--- config.mk ---
export PLATFORM = ihp-sg13g2
export DESIGN_NAME = activation_arbiter
export DESIGN_NICKNAME = d
export VERILOG_FILES = /design/src/rtl/nn_pkg.sv /design/src/rtl/act_clamp.sv /design/src/rtl/activation_arbiter.sv
export SDC_FILE = /design/constraint.sdc
export NUM_CORES = 1
export LEC_CHECK = 0
export ABC_AREA = 1
export BUFFER_PORTS_ARGS = -buffer_cell sg13g2_buf_2
export CAP_MARGIN = 30
export CORE_ASPECT_RATIO = 1.1
export CORE_MARGIN = 22
export CORE_UTILIZATION = 50
export CTS_CLUSTER_SIZE = 6
export DETAILED_ROUTE_END_ITERATION = 12
export PLACE_DENSITY_LB_ADDON = 0.1
export SLEW_MARGIN = 30
export SYNTH_ARGS = -nofsm -noshare
export SYNTH_HDL_FRONTEND = slang
export SYNTH_SLANG_ARGS = --single-unit
--- constraint.sdc ---
create_clock -name clk -period 3.45 [get_ports clk]
set_input_delay 0.69 -clock clk [delete_from_list [all_inputs] [get_ports clk]]
set_output_delay 0.69 -clock clk [all_outputs]
set_load 0.005 [all_outputs]
--- src/rtl/nn_pkg.sv ---
// Shared neural-network constants and types: Q8.24 fixed-point values,
// the default datapath width and the arbiter response record.
package nn_pkg;

  localparam int ACT_WIDTH  = 32;
  localparam int ACT_ID_MAX = 4;

  localparam logic signed [ACT_WIDTH-1:0] Q_ONE  = 32'sh0100_0000;
  localparam logic signed [ACT_WIDTH-1:0] Q_ZERO = 32'sh0000_0000;

  typedef struct packed {
    logic [ACT_ID_MAX-1:0] id;
    logic [ACT_WIDTH-1:0]  data;
  } act_rsp_t;

  typedef enum logic {
    SLOT_EMPTY = 1'b0,
    SLOT_FULL  = 1'b1
  } slot_state_t;

endpackage

--- src/rtl/act_clamp.sv ---
// Purely combinational signed saturation of a fixed-point value to
// [CLAMP_LO, CLAMP_HI]; both bounds pass through unchanged.
module act_clamp
  import nn_pkg::*;
#(
  parameter int                      WIDTH    = ACT_WIDTH,
  parameter logic signed [WIDTH-1:0] CLAMP_LO = Q_ZERO,
  parameter logic signed [WIDTH-1:0] CLAMP_HI = Q_ONE
) (
  input  logic signed [WIDTH-1:0] x,
  output logic signed [WIDTH-1:0] y
);

  always_comb begin
    if (x < CLAMP_LO)      y = CLAMP_LO;
    else if (x > CLAMP_HI) y = CLAMP_HI;
    else                   y = x;
  end

endmodule

--- src/rtl/activation_arbiter.sv ---
// Round-robin arbiter sharing one registered activation clamp among NUM_REQ
// neuron accumulators. Optional saturation counters: ACT_SAT_STATS_EN.
//
// Handshake: a transfer happens on a rising edge where valid && ready are
// both high. Requesters hold data until accepted; the result slot holds
// rsp_id/rsp_data stable while rsp_valid && !rsp_ready.
module activation_arbiter
  import nn_pkg::*;
#(
  parameter int                      NUM_REQ  = 4,
  parameter int                      WIDTH    = ACT_WIDTH,
  parameter logic signed [WIDTH-1:0] CLAMP_LO = Q_ZERO,
  parameter logic signed [WIDTH-1:0] CLAMP_HI = Q_ONE,
  localparam int                     IDW      = $clog2(NUM_REQ)
) (
  input  logic                     clk,
  input  logic                     reset_n,
  input  logic [NUM_REQ-1:0]       req_valid,
  input  logic [NUM_REQ*WIDTH-1:0] req_data,
  output logic [NUM_REQ-1:0]       req_ready,
  output logic                     rsp_valid,
  input  logic                     rsp_ready,
  output logic [IDW-1:0]           rsp_id,
  output logic [WIDTH-1:0]         rsp_data
`ifdef ACT_SAT_STATS_EN
  ,
  input  logic                     stat_clear,
  output logic [15:0]              sat_hi_cnt,
  output logic [15:0]              sat_lo_cnt
`endif
);

  // First valid requester at or after ptr, wrapping modulo NUM_REQ.
  function automatic logic [IDW-1:0] rr_pick(input logic [NUM_REQ-1:0] v,
                                             input logic [IDW-1:0]     ptr);
    logic [IDW-1:0] pick;
    int             idx;
    pick = ptr;
    for (int k = NUM_REQ - 1; k >= 0; k--) begin
      idx = (int'(ptr) + k) % NUM_REQ;
      if (v[idx]) pick = IDW'(idx);
    end
    return pick;
  endfunction

  slot_state_t              state;
  logic [IDW-1:0]           rr_ptr;
  logic [IDW-1:0]           win;
  logic [IDW-1:0]           ptr_nxt;
  logic                     slot_avail;
  logic                     accept;
  logic signed [WIDTH-1:0]  win_data;
  logic signed [WIDTH-1:0]  clamped;

  assign win        = rr_pick(req_valid, rr_ptr);
  assign ptr_nxt    = (int'(win) == NUM_REQ - 1) ? '0 : win + 1'b1;
  assign slot_avail = (state == SLOT_EMPTY) || rsp_ready;
  assign win_data   = req_data[win*WIDTH +: WIDTH];
  assign accept     = |(req_valid & req_ready);
  assign rsp_valid  = (state == SLOT_FULL);

  // Gated by reset_n so no grant is ever offered while reset is held.
  always_comb begin
    req_ready = '0;
    if (reset_n && slot_avail && (|req_valid)) req_ready[win] = 1'b1;
  end

  act_clamp #(
    .WIDTH    (WIDTH),
    .CLAMP_LO (CLAMP_LO),
    .CLAMP_HI (CLAMP_HI)
  ) u_clamp (
    .x (win_data),
    .y (clamped)
  );

  always_ff @(posedge clk or negedge reset_n) begin
    if (!reset_n) begin
      state    <= SLOT_EMPTY;
      rr_ptr   <= '0;
      rsp_id   <= '0;
      rsp_data <= '0;
    end else begin
      case (state)
        SLOT_EMPTY: if (accept) state <= SLOT_FULL;
        SLOT_FULL:  if (rsp_ready && !accept) state <= SLOT_EMPTY;
        default:    state <= SLOT_EMPTY;
      endcase
      if (accept) begin
        rsp_id   <= win;
        rsp_data <= clamped;
        rr_ptr   <= ptr_nxt;
      end
    end
  end

`ifdef ACT_SAT_STATS_EN
  logic sat_hi_evt;
  logic sat_lo_evt;

  assign sat_hi_evt = accept && (win_data > CLAMP_HI);
  assign sat_lo_evt = accept && (win_data < CLAMP_LO);

  // Clear has priority over a same-cycle increment; counts stick at all-ones.
  always_ff @(posedge clk or negedge reset_n) begin
    if (!reset_n) begin
      sat_hi_cnt <= '0;
      sat_lo_cnt <= '0;
    end else if (stat_clear) begin
      sat_hi_cnt <= '0;
      sat_lo_cnt <= '0;
    end else begin
      if (sat_hi_evt && (sat_hi_cnt != 16'hFFFF)) sat_hi_cnt <= sat_hi_cnt + 16'd1;
      if (sat_lo_evt && (sat_lo_cnt != 16'hFFFF)) sat_lo_cnt <= sat_lo_cnt + 16'd1;
    end
  end
`endif

endmodule

### Yosys cells after proc, flatten, opt, wreduce, memory -nomap -nowiden

Cells that the tools add are included.

* register bits: 37
* bits of input ports: 135
* output and inout bits: 39
* word-level logic and storage cells: 58

* $add $sub $neg: 4
* order comparisons: 8
* equal/unequal tests: 1
* shifts and indexed selects: 1
* multiplexer cells: 24
* bitwise operators: 5
* reduce and logical (&&, ||, !) cells: 11

Operator list (count)
* variable part select 128 x 8 -> 32 bit: 1
* two-way mux 32 bit: 2
* > comparator 32 x 26 -> 1 bit (second input constant): 1
* less-than comparator 32 x 1 -> 1 bit (second input constant): 1
* less-than comparator 3 x 4 -> 1 bit (second input constant): 3
* two-way mux 1 bit: 10
* two-way mux 2 bit: 5
* binary-select mux 1 bit (select 2 bit): 4
* OR reduction 4 bit: 2
* less-than comparator 2 x 3 -> 1 bit (second input constant): 2
* OR reduction 2 bit: 3
* adder 2 x 1 -> 2 bit (second input constant): 2
* adder 2 bit (second input constant): 2
* AND 4 bit: 1
* logical AND 1 bit: 4
* two-way mux 4 bit: 1
* AND 1 bit (first input constant): 3
* demux 1 bit (select 2 bit): 1
* == test 2 x 1 -> 1 bit (second input constant): 1
* >= comparator 2 x 1 -> 1 bit (second input constant): 1
* one-hot mux 1 bit (2 select lines): 1
* zero test 1 bit: 1
* logical OR 1 bit: 1
* NOT 1 bit: 1

### Logic depth before layout (Yosys ltp)

Gate-level depths: netlist of run 1.

* depth after elaboration: 21
* gate-level depth with buffers: 25
* mapped depth without buffers: 22

### Cells and area by module

From an unflattened synthesis of run 1, not the netlist that was laid out.

* cell total of the unflattened synthesis: 515
* area total of the unflattened synthesis: 6501.0 µm²

Modules (own cells, without submodules)
* activation_arbiter: instances 1, cells each 421, area an instance 5552.1 µm², seq. area each 1812.6 µm²
* act_clamp: instances 1, cells each 94, area an instance 948.9 µm², seq. area each 0.0 µm²

### Worst setup path after synthesis of run 1

OpenSTA, ideal clock, no wires.

* path type: input-to-reg
* start: input port req_valid[1]
* end: register rsp_data[0]
* library setup time: 0.119 ns
* arrival time: 2.045 ns
* data required time: 3.331 ns
* slack: 1.286 ns
* stages: 20
* buffers on the path: 2
* cells stage by stage: nand2_1 > nand2_1 > and2_1 > nor2_1 > o21ai_1 > a21oi_2 > inv_4 > nor2_2 > buf_8 > nand2_1 > o21ai_1 > nor2_1 > nand2_1 > nor2_1 > nor2b_1 > nand2_1 > nand2_2 > buf_8 > nand3_1 > nand2_1

* longest elaborated chain between the ends: 14
* elaborated cells between the ends (all ways): 30
* classes of those cells: order compare: 4; shift: 1; mux: 20; bitwise: 1; reduce/logical: 4

Ends and longest elaborated chain
* start, declared: line activation_arbiter.sv:18 `input logic [NUM_REQ-1:0] req_valid,`
* branches (longest 14 deep; another with > comparator 32 x 26 -> 1 bit)
* end signal, assigned: line activation_arbiter.sv:91 `rsp_data <= clamped;`
* end, declared: line activation_arbiter.sv:24 `output logic [WIDTH-1:0] rsp_data`

Parallel ways; which one is timed is not known. The select of a mux whose other input is x is not followed.
A chain may end at the register's enable or synchronous reset.

### Worst setup path in the final report of run 1

* start: input port req_valid[0]
* end: register rsp_data[1]

Same word-level chain as after synthesis.

==> results.md, run 1 <==
- Worst setup path end: rsp_data[1]
- Initial core utilization: 52.4%
- Mean post-synth cell area: 10.9 µm²
- Site row count: 26
- Dominant combinational cell family by area after synthesis: simple AND/OR/NAND/NOR gates
- RSZ-0062 raised after global routing: false
- Wl on Metal2: 7550 µm
- Ratio of cells with drive above 1 in the final layout: 29.9%
- Weighted congestion at the end of routability-driven global placement: 0.612
- Number of iterations in the first detailed-routing pass: 4
- Headroom to the max-slew limit: 89.4%
- Number of levels in the clock H-tree: 3
- Fin. Hold Viols: 0
- Worst r2r path cells: 24
- DP Wirelength: 12900 µm
- Global routing usage summed across all routing layers: 9.97%
- Highest clock rate: 359 MHz
- Via count: 3262
- Tap cell instance count: 0
- Crit. End Element: register
- Number of buffers added by the clock tree synthesis step: 9
- Total count of max-transition violations in the final report: 0
- Final setup violation count: 0
- First-pass GRT wire length: 22100 µm
- Count of distinct cell types in the synthesized netlist: 28
- Count of inserted antenna diode cells: 0
- Number of cells traversed by the worst hold path: 2
- Synthesized instance count: 439
- Metal3 WL post-DR: 6520 µm
- Number of nets still failing antenna checks after routing: 0
- Predominant post-synthesis flop cell: sg13g2_dfrbpq_1
- Startpoint-to-endpoint class of the critical path: primary input to register
- Total of fill cells in the finished design: 513
- Footprint of the multi-input gates: 2880 µm²
- Buffer count from post-CTS setup fixing: 0
- Worst hold start: rsp_id[0]
- Height of the die: 146 µm
- Clk pin slew, worst setup/hold paths: 0.04 ns
- Slew at the pin closest to its max-slew limit: 0.265 ns
- Area share of xor/xnor cells in the synthesized design: 0.609%
- Setup TNS Final: 0 ns
- Slack of the worst reg-to-reg path: 0.72 ns
- Post-synthesis simple-gate area fraction: 54.6%
- Proportion of netlist area held by the largest area contributor: 31.6%
- Overall die width: 137 µm
- Data required time at the worst endpoint: 3.55 ns
- Floorplan die area: 20100 µm²
- Area growth from synthesis to final layout: 34.2%
- Number of port buffers: 166
- Minimum period implied by the final worst setup slack: 2.79 ns
- Grt ovf: 0
- Min-Delay Path Class: register to register
- Status: finished clean
- Total length of routed Metal4 wires: 624 µm
- Pin count of the biggest net entering global routing: 9
- Core area: 9100 µm²
- Total Nets Final: 767
- Clock tree root driver cell: sg13g2_buf_4
- Mux contribution to synthesized area: 0%
- Source of the worst register-to-register timing path: rr_ptr[0]
- Clock network latency to the later pin of the worst-skew pair: 0.21 ns
- Max-fanout violation count: 0
- Register Area: 1470 µm²
- Sequential-to-total area share from yosys stat: 30.8%
- DRC viols: 0
- Yosys reg bits: 30
- Top fanout value on the critical path: 8
- Post-synth top area cell: sg13g2_nand2_1
- Arrival time at the worst endpoint: 2.88 ns
- Worst clock skew on the final layout: 0.00568 ns
- Vias per cell: 5.16
- Combined area of all synthesized cells: 4770 µm²
- Number of global-route vias before repair: 3349
- TritonCTS clock tree: done
- Wire per inst: 23.2 µm
- Quantity of gates resized following cts: 0
- Clock buffer depth: 2
- Top post-synthesis cells by area: sg13g2_nand2_1 (32%), sg13g2_dfrbpq_1 (31%), sg13g2_nor2_1 (11%)
- Count of yosys warnings during synthesis: 1
- Hold Buf Count CTS: 0
- Worst setup SP type: primary input
- Destination of the worst register-to-register timing path: rsp_data[1]
- Clock sink count: 30
- Worst setup path startpoint: req_valid[0]
- I/O pin count: 174
- Initial DRC Count: 178
- Number of max-capacitance violations reported: 0
- Final worst-path cycle share: 80.8%
- Antenna violations before repair: 0
- Synthesized-area fraction occupied by ao, oa, aoi and oai cells: 5.13%
- Routed wire length: 14700 µm
==> cells in the final DEF (no fill, tap or decap), types with 9 or more instances in the layout <==
cell type | synthesis | routed
sg13g2_nor2_1 | 75 | 75
sg13g2_inv_1 | 15 | 17
sg13g2_nand3_1 | 33 | 33
sg13g2_dfrbpq_1 | 30 | 30
sg13g2_buf_4 | 1 | 9
sg13g2_buf_1 | 12 | 35
sg13g2_nand2_1 | 208 | 208
sg13g2_o21ai_1 | 13 | 13
sg13g2_buf_2 | 5 | 166
==> routing by layer <==
layer / share of wire [%] / vias to the layer above / global-route usage, %
Metal2: 51 / 1397 / 25.8
Metal5: 0 / - / 0
Metal4: 4.2 / 0 / 0.304
Metal1: - / 1768 / -
Metal3: 44 / 97 / 15.2
==> per-stage QoR <==
step                hold slack [ns]  utilization [%]  area (µm²)  worst slack, ns  cells
finish                        0.293             70.3        6400            0.661    632
global route                  0.309             70.3        6400            0.370    632
CTS                           0.293             70.3        6400            0.654    632
detailed placement            0.282             68.8        6260            0.443    621
global placement              0.281             68.8        6260            0.483    621
floorplan                     0.275                -        4810             1.29    445
==> cell type report <==
class                   count  share of cell area (%)
repair buffers            201                    27.5
tie cells                   7                   0.793
clock inverters             2                   0.170
flip-flops and latches     30                    23.0
multi-input cells         366                    44.9
clock buffers               9                    2.04
inverters                  17                    1.62
==> registers in the layout, summed over array words and instances, names as in the netlist <==
name	flops
rsp_id	2
rsp_valid	1
rr_ptr	2
rsp_data	25
==> worst min path at each step <==
stage                        end  slack, ns
floorplan              rsp_id[0]       0.28
global placement    rsp_data[24]       0.28
detailed placement     rsp_id[0]       0.28
CTS                    rsp_id[0]       0.29
global route        rsp_data[17]       0.31
finish                 rsp_id[0]       0.29
==> logic make-up (layout without fill, tap and decap cells) <==
group / Yosys count / after routing
xor+xnor: 2 / 2
other cells: 1 / 7
simple gates: 340 / 340
flops: 30 / 30
buf+inv: 42 / 229
compound gates: 24 / 24
==> cell usage after synthesis (2+ instances only) <==
master	n
sg13g2_nor3_1	3
sg13g2_nand2_2	7
sg13g2_nor4_1	5
sg13g2_o21ai_1	13
sg13g2_nor2_1	75
sg13g2_nor2b_1	2
sg13g2_a22oi_1	3
sg13g2_a21oi_1	3
sg13g2_nor2_2	3
sg13g2_a21o_1	3
sg13g2_dfrbpq_1	30
sg13g2_inv_1	15
sg13g2_buf_1	12
sg13g2_nand2_1	208
sg13g2_inv_4	2
sg13g2_buf_8	7
sg13g2_buf_2	5
sg13g2_nand3_1	33
==> critical path, cell delays in order <==
cell            delay (ns)
sg13g2_buf_2          0.07
sg13g2_nand2_1        0.05
sg13g2_nand2_1        0.08
sg13g2_and2_1         0.10
sg13g2_nor2_1         0.06
sg13g2_o21ai_1        0.07
sg13g2_a21oi_2        0.18
sg13g2_nor2_1         0.18
sg13g2_buf_1          0.17
sg13g2_buf_1          0.17
sg13g2_nand2_1        0.06
sg13g2_nand2_1        0.06
sg13g2_nor2_1         0.10
sg13g2_nand2_1        0.08
sg13g2_nor2_1         0.06
sg13g2_nand2_1        0.06
sg13g2_nor2b_1        0.06
sg13g2_nand2_1        0.07
sg13g2_nand2_2        0.06
sg13g2_buf_1          0.12
sg13g2_buf_1          0.16
sg13g2_nand3_1        0.12
sg13g2_nand2_1        0.05
Power of run 1 is left out: the tool's default activity adds up to more than one toggle a clock period on the data nets, which glitch-free logic cannot reach.
==> run 2, diff against run 1 <==
--- a/config.mk
+++ b/config.mk
@@ -10,7 +10,7 @@
 export CAP_MARGIN = 30
 export CORE_ASPECT_RATIO = 1.1
 export CORE_MARGIN = 22
-export CORE_UTILIZATION = 50
+export CORE_UTILIZATION = 42
 export CTS_CLUSTER_SIZE = 6
 export DETAILED_ROUTE_END_ITERATION = 12
 export PLACE_DENSITY_LB_ADDON = 0.1
==> constraint.sdc (replaced) <==
create_clock -name clk -period 2.3 [get_ports clk]
set_input_delay 0.46 -clock clk [delete_from_list [all_inputs] [get_ports clk]]
set_output_delay 0.46 -clock clk [all_outputs]
set_load 0.005 [all_outputs]
==> run 2 against run 1 <==
Compared with the run above: clock skew shrank 0.0028 ns; highest routed layer is now Metal5; final area grew 7.4%; register-to-register slack worse by 0.56 ns; flip-flop and latch count did not move; die area rose by 13%; critical path depth fell by 2; non-clock buffer count rose by 35; hold slack got worse by 0.0040 ns; clock-buffer cell count unchanged; utilization decreased by 8.4 points; critical endpoint is now rsp_data[20]; sequential share of layout area shrank 1.5 points; first-iteration DRC count fell by 2.8%.
==> results.md, run 2 (synthesis results as in run 1) <==
- Final worst-path cycle share: 93.0%
- Post-layout instance count excluding filler cells: 667 (+5.5%)
- Clk pin slew, worst setup/hold paths: 0.04 ns (about the same)
- Routed wire length: 15600 µm (+6.4%)
- Largest registers: rsp_data (25), rr_ptr (2), rsp_id (2)
- Headroom to the max-slew limit: 91.0% (+1.5 points)
- TritonCTS clock tree: done
- Clock sink count: 30 (unchanged)
- Highest clock rate: 468 MHz
- Minimum period implied by the final worst setup slack: 2.14 ns
- Global routing usage summed across all routing layers: 9.22% (-0.75 points)
- Clock network latency to the later pin of the worst-skew pair: 0.21 ns (about the same)
- Height of the die: 156 µm (+6.4%)
- Wire per inst: 23.4 µm (+0.86%)
- Core area: 11100 µm² (+22%)
- DP Wirelength: 13500 µm (+4.6%)
- Pin count of the biggest net entering global routing: 9 (unchanged)
- Max-fanout violation count: 0 (unchanged)
- Source of the worst register-to-register timing path: rr_ptr[0]
- Tap cell instance count: 0 (unchanged)
- Top fanout value on the critical path: 8 (unchanged)
- Via count: 3414 (+4.7%)
- Total length of routed Metal4 wires: 365 µm (-42%)
- Overall die width: 146 µm (+6.2%)
- Top layer in use: Metal5
- Total of fill cells in the finished design: 693 (+35%)
- Vias per cell: 5.12 (-0.83%)
- Number of flip-flops in the largest register: 25 (unchanged)
- Worst setup SP type: primary input
- Metal3 WL post-DR: 6730 µm (+3.3%)
- First-pass GRT wire length: 22900 µm (+3.4%)
- Count of inserted antenna diode cells: 0 (unchanged)
- Area growth from synthesis to final layout: 44.2%
- Cell Count Post-Placement: 643 (+3.5%)
- Commonest cells after routing, fill and taps aside: sg13g2_nand2_1 (206), sg13g2_buf_2 (176), sg13g2_nor2_1 (55)
- Initial core utilization: 43.0% (-9.4 points)
- Weighted congestion at the end of routability-driven global placement: 0.601 (-1.7%)
- Wl on Metal2: 8530 µm (+13%)
- Worst hold start: rsp_id[0]
- Total count of max-transition violations in the final report: 0 (unchanged)
- Min-Delay Path Class: register to register
- Grt ovf: 0 (unchanged)
- Number of nets still failing antenna checks after routing: 0 (unchanged)
- I/O pin count: 174 (unchanged)
- Worst setup path startpoint: req_valid[3]
- Hold Buf Count CTS: 0 (unchanged)
- Number of levels in the clock H-tree: 3 (unchanged)
- Number of max-capacitance violations reported: 0 (unchanged)
- Total Nets Final: 802 (+4.6%)
- Number of port buffers: 166 (unchanged)
- Final setup violation count: 0 (unchanged)
- DRC viols: 0 (unchanged)
- Floorplan die area: 22700 µm² (+13%)
- Initial DRC Count: 173 (-2.8%)
- Number of iterations in the first detailed-routing pass: 4 (unchanged)
- Status: finished clean
- Fin. Hold Viols: 0 (unchanged)
- Crit. End Element: register
- Arrival time at the worst endpoint: 2.23 ns (-0.65 ns)
- Data required time at the worst endpoint: 2.39 ns (-1.16 ns)
- Startpoint-to-endpoint class of the critical path: primary input to register
- Antenna violations before repair: 0 (unchanged)
- Worst slack, placed: -0.103 ns (-0.546 ns)
- Number of global-route vias before repair: 3387 (+1.1%)
- Site row count: 29 (+12%)
- Slew at the pin closest to its max-slew limit: 0.226 ns (-0.0383 ns)
- Leading cell type in the layout, fill and taps excluded: sg13g2_nand2_1
- Final critical-path setup slack: 0.162 ns (-0.499 ns)
- Ratio of cells with drive above 1 in the final layout: 35.2% (+5.3 points)
- Number of buffers added by the clock tree synthesis step: 9 (unchanged)
- Clock buffer depth: 2 (unchanged)
- Clock tree root driver cell: sg13g2_buf_4
- Worst clock skew on the final layout: 0.00292 ns (-0.00276 ns)
- Register with the highest flop count: rsp_data
## run 2: cell types whose count changed in the layout (fill, tap and decap cells not counted), sizes merged
cell and change:
buf +35
## run 2: final cells by class
class,instances,area (µm²),share of cell area [%]
inverter,17,103,1.50
clock buffer,9,131,1.90
tie,7,50.8,0.739
timing repair buffer,236,2130,30.9
multi-input combinational,366,2980,43.4
clock inverter,2,10.9,0.158
sequential,30,1470,21.4
## run 2: metal layers
metal | global-route usage [%] | up-vias
Metal1 | - | 1837
Metal3 | 14.2 | 86
Metal5 | 0 | -
Metal2 | 24.0 | 1489
Metal4 | 0 | 2
## run 2: timing repair
| action | CTS | global route |
|---|---|---|
| setup buffers | 0 | 13 |
| setup endpoints to repair | 0 | 24 |
| gates resized for setup | 0 | 39 |
## run 2: final timing paths
| check | end | slack (ns) | cells past startpoint |
|---|---|---|---|
| max in group asynchronous | rsp_data[18] | 1.36 | 3 |
| min reg2reg | rsp_id[0] | 0.29 | 2 |
| max reg2reg | rsp_data[20] | 0.16 | 22 |
| min in group asynchronous | rsp_data[20] | 0.47 | 1 |
| max | rsp_data[20] | 0.16 | 21 |
| min | rsp_id[0] | 0.29 | 2 |
## run 2: per-stage QoR
step / instance area [µm²] / util (%) / hold slack [ns] / TNS [ns]
global placement: 6480 / 58.3 / 0.276 / -0.199
finish: 6880 / 62.0 / 0.289 / 0
detailed placement: 6480 / 58.4 / 0.280 / -0.872
global route: 6880 / 62.0 / 0.313 / -0.0501
CTS: 6630 / 59.7 / 0.291 / 0
floorplan: 4810 / - / 0.275 / 0
## run 2: worst max-delay path, cell delays in order
cell and delay [ns]:
sg13g2_buf_2 0.07, sg13g2_nor2_1 0.12, sg13g2_nor3_2 0.06, sg13g2_nor2_1 0.07
sg13g2_nand2_1 0.07, sg13g2_nand2_2 0.06, sg13g2_nand3_1 0.11, sg13g2_nand2_2 0.10
sg13g2_nor2_2 0.10, sg13g2_buf_8 0.10, sg13g2_nand2_1 0.03, sg13g2_nand2_1 0.05
sg13g2_nor2_1 0.11, sg13g2_nand2_1 0.07, sg13g2_nor2_1 0.08, sg13g2_nor2b_1 0.11
sg13g2_nand2_1 0.07, sg13g2_nand2_2 0.08, sg13g2_buf_2 0.12, sg13g2_nand3_1 0.12
sg13g2_nand2_1 0.06
Power of run 2 is left out for the same reason.
==> run 3, diff against run 2 <==
--- a/config.mk
+++ b/config.mk
@@ -5,12 +5,11 @@
 export SDC_FILE = /design/constraint.sdc
 export NUM_CORES = 1
 export LEC_CHECK = 0
-export ABC_AREA = 1
 export BUFFER_PORTS_ARGS = -buffer_cell sg13g2_buf_2
 export CAP_MARGIN = 30
 export CORE_ASPECT_RATIO = 1.1
 export CORE_MARGIN = 22
-export CORE_UTILIZATION = 42
+export CORE_UTILIZATION = 40
 export CTS_CLUSTER_SIZE = 6
 export DETAILED_ROUTE_END_ITERATION = 12
 export PLACE_DENSITY_LB_ADDON = 0.1
@@ -18,3 +17,4 @@
 export SYNTH_ARGS = -nofsm -noshare
 export SYNTH_HDL_FRONTEND = slang
 export SYNTH_SLANG_ARGS = --single-unit
+export TNS_END_PERCENT = 10
==> run 3 against run 2 <==
Compared with the run above: via count fell by 22%; final area fell by 15%; non-clock buffer count fell by 31; critical path depth fell by 15; utilization fell by 4.9 points; synthesized area fell by 13%; maximum frequency rose by 19%; clock-buffer cell count did not move; sequential share of layout area rose by 3.7 points; first-iteration DRC count fell by 33%.
==> results.md, run 3 <==
- Initial DRC Count: 116 (-33%)
- DP Wirelength: 11800 µm (-12%)
- Combined area of all synthesized cells: 4160 µm² (-13%)
- I/O pin count: 174 (unchanged)
- Relative contribution of combinational cells to total power: 46.0%
- First-pass GRT wire length: 19500 µm (-15%)
- DRC viols: 0 (unchanged)
- Arrival time at the worst endpoint: 1.33 ns (-0.90 ns)
- Sequential-to-total area share from yosys stat: 35.4% (+4.5 points)
- Worst slack, placed: 0.356 ns (+0.459 ns)
- Net switching share of the total power: 31.0%
- Wl on Metal2: 7010 µm (-18%)
- Top post-synthesis cells by area: sg13g2_dfrbpq_1 (35%), sg13g2_a221oi_1 (8.4%), sg13g2_mux4_1 (8.2%)
- TritonCTS clock tree: done
- Number of flip-flops in the largest register: 25 (unchanged)
- Cell-internal power: 1350 µW
- Final Total Pwr: 1950 µW
- Clk pin slew, worst setup/hold paths: 0.04 ns (about the same)
- Global routing usage summed across all routing layers: 8.61% (-0.62 points)
- Count of distinct cell types in the synthesized netlist: 26 (-7.1%)
- Core utilization of the finished layout: 57.0% (-4.9 points)
- Maximum vdd drop: 4.55 mV
- Minimum period implied by the final worst setup slack: 1.79 ns (-0.347 ns)
- Floorplan die area: 21300 µm² (-6.1%)
- Data required time at the worst endpoint: 1.84 ns (-0.55 ns)
- Fraction of power consumed by sequential logic: 40.0%
- Slew at the pin closest to its max-slew limit: 0.318 ns (+0.0919 ns)
- Register with the highest flop count: rsp_data
- Number of max-capacitance violations reported: 0 (unchanged)
- Routed wire length: 13600 µm (-13%)
- Final worst-path cycle share: 77.9% (-15 points)
- Yosys reg bits: 30 (unchanged)
- Post-synth top area cell: sg13g2_dfrbpq_1
- Grt ovf: 0 (unchanged)
- Clock network latency to the later pin of the worst-skew pair: 0.22 ns (about the same)
- Largest registers: rsp_data (25), rr_ptr (2), rsp_id (2)
- Leading cell types by count after synthesis: sg13g2_nand2_1 (45), sg13g2_dfrbpq_1 (30), sg13g2_o21ai_1 (28), sg13g2_and2_1 (25), sg13g2_a221oi_1 (24)
- Worst setup SP type: primary input
- Headroom to the max-slew limit: 87.3% (-3.7 points)
- Buffer count from post-CTS setup fixing: 0 (unchanged)
- RSZ-0062 raised after global routing: false
- Highest clock rate: 558 MHz (+19%)
- Metal3 WL post-DR: 6230 µm (-7.4%)
- Min-Delay Path Class: register to register
- Antenna violations before repair: 0 (unchanged)
- Proportion of netlist area held by the largest area contributor: 35.4% (+3.7 points)
- Leading cell type in the layout, fill and taps excluded: sg13g2_buf_2
- Clock group share of total power: 14.1%
- Total count of max-transition violations in the final report: 0 (unchanged)
- Crit. End Element: output pin
- Count of inserted antenna diode cells: 0 (unchanged)
- Wire per inst: 28.7 µm (+23%)
- Count of yosys warnings during synthesis: 1 (unchanged)
- Area growth from synthesis to final layout: 40.8%
- Max-fanout violation count: 0 (unchanged)
- Pin count of the biggest net entering global routing: 9 (unchanged)
- Vias per cell: 5.63 (+10%)
- Total length of routed Metal4 wires: 299 µm (-18%)
- Quantity of gates resized following cts: 0 (unchanged)
- Number of buffers added by the clock tree synthesis step: 9 (unchanged)
- Tap cell instance count: 0 (unchanged)
- Synthesized instance count: 281 (-36%)
- Number of global-route vias before repair: 2714 (-20%)
- Weighted congestion at the end of routability-driven global placement: 0.577 (-4.0%)
- Static Leak: 0.305 µW
- P_sw: 605 µW
- Commonest cells after routing, fill and taps aside: sg13g2_buf_2 (167), sg13g2_nand2_1 (45), sg13g2_buf_1 (38)
- Clock sink count: 30 (unchanged)
- Overall die width: 141 µm (-3.0%)
- Number of levels in the clock H-tree: 3 (unchanged)
- Final setup violation count: 0 (unchanged)
- Predominant post-synthesis flop cell: sg13g2_dfrbpq_1
- Startpoint-to-endpoint class of the critical path: primary input to output pin
- Power per Cell Area: 334 nW/µm²
- Via count: 2659 (-22%)
- Setup TNS Final: 0 ns (unchanged)
- Clock tree root driver cell: sg13g2_buf_4
- Number of iterations in the first detailed-routing pass: 6 (+2)
- Fin. Hold Viols: 0 (unchanged)
- Number of nets still failing antenna checks after routing: 0 (unchanged)
- Status: finished clean
- Height of the die: 151 µm (-3.1%)
- Site row count: 28 (-3.4%)
- Total Nets Final: 607 (-24%)
- Total of fill cells in the finished design: 626 (-9.7%)
- Worst clock skew on the final layout: 0.00513 ns (+0.00220 ns)
- Hold Buf Count CTS: 0 (unchanged)
- Clock buffer depth: 2 (unchanged)
- Mean post-synth cell area: 14.8 µm² (+36%)
- Number of port buffers: 166 (unchanged)
- Ratio of cells with drive above 1 in the final layout: 37.5% (+2.3 points)
- Top fanout value on the critical path: 8 (unchanged)
- Final critical-path setup slack: 0.509 ns (+0.347 ns)
- Initial core utilization: 40.5% (-2.5 points)
- Core area: 10300 µm² (-7.6%)
- Most frequent cell after synthesis: sg13g2_nand2_1
-- run 3: cell count changes after synthesis, sizes merged, moves of 15 or more --
cell | previous run | this run
a21o | 3 | 19
a21oi | 4 | 20
a221oi | 1 | 24
and2 | 1 | 25
nand2 | 215 | 45
nand3 | 33 | 0
nor2 | 78 | 2
o21ai | 13 | 28
-- run 3: kinds of logic (layout without fill, tap and decap cells) --
| logic type | after synthesis | in the layout | synth area share [%] |
|---|---|---|---|
| and+or+nand+nor | 107 | 107 | 22.7 |
| AOI/OAI and AO/OA | 91 | 91 | 24.7 |
| buffers and inverters | 41 | 226 | 8.03 |
| DFF | 30 | 30 | 35.4 |
| muxes | 10 | 10 | 8.69 |
| other | 1 | 7 | 0.175 |
| xor gates and xnor gates | 1 | 1 | 0.349 |
-- run 3: power by group through the flow --
stage | clock, µW | sequential (µW) | combinational (µW)
3_5_place_dp | 0 | 787 | 903
5_1_grt | 304 | 782 | 991
2_1_floorplan | 0 | 784 | 645
6_report | 274 | 780 | 898
3_3_place_gp | 0 | 787 | 893
4_1_cts | 281 | 780 | 905
-- run 3: layout make-up --
class | count | area, µm² | share of cell area (%)
flip-flops and latches | 30 | 1470 | 25.1
tie cells | 7 | 50.8 | 0.868
repair buffers | 205 | 1790 | 30.6
inverters | 10 | 54.4 | 0.930
clock inverters | 2 | 10.9 | 0.186
clock buffers | 9 | 131 | 2.23
multi-input cells | 209 | 2350 | 40.1
-- run 3: worst paths after layout --
kind	slack, ns	start	end	cells past startpoint
max in group asynchronous	0.96	reset_n	rsp_data[12]	5
max	0.51	req_valid[2]	req_ready[1]	6
min in group asynchronous	0.66	reset_n	rsp_valid	2
max reg2reg	0.69	rr_ptr[0]	rsp_data[14]	7
min reg2reg	0.28	rsp_data[21]	rsp_data[21]	2
min	0.28	rsp_data[21]	rsp_data[21]	2
-- run 3: worst max-delay path, cell delays in order --
cell and delay (ns):
sg13g2_buf_2 0.07, sg13g2_nor2b_2 0.09, sg13g2_o21ai_1 0.15, sg13g2_nand2_1 0.29
sg13g2_nor3_1 0.16, sg13g2_buf_2 0.11
-- run 3: metal layers --
| metal | global-route usage, % | vias up | share of wire (%) |
|---|---|---|---|
| Metal3 | 13.9 | 64 | 46 |
| Metal4 | 0 | 4 | 2.2 |
| Metal1 | - | 1411 | - |
| Metal2 | 21.6 | 1180 | 52 |
| Metal5 | 0 | - | 0.081 |
-- run 3: through the flow --
| stage | instance area [µm²] | cells | hold WS [ns] |
|---|---|---|---|
| floorplan | 4200 | 287 | 0.270 |
| CTS | 5850 | 472 | 0.287 |
| global placement | 5710 | 461 | 0.272 |
| detailed placement | 5710 | 461 | 0.277 |
| global route | 5850 | 472 | 0.297 |
| finish | 5850 | 472 | 0.281 |
Power figures use the tool's default switching activity.
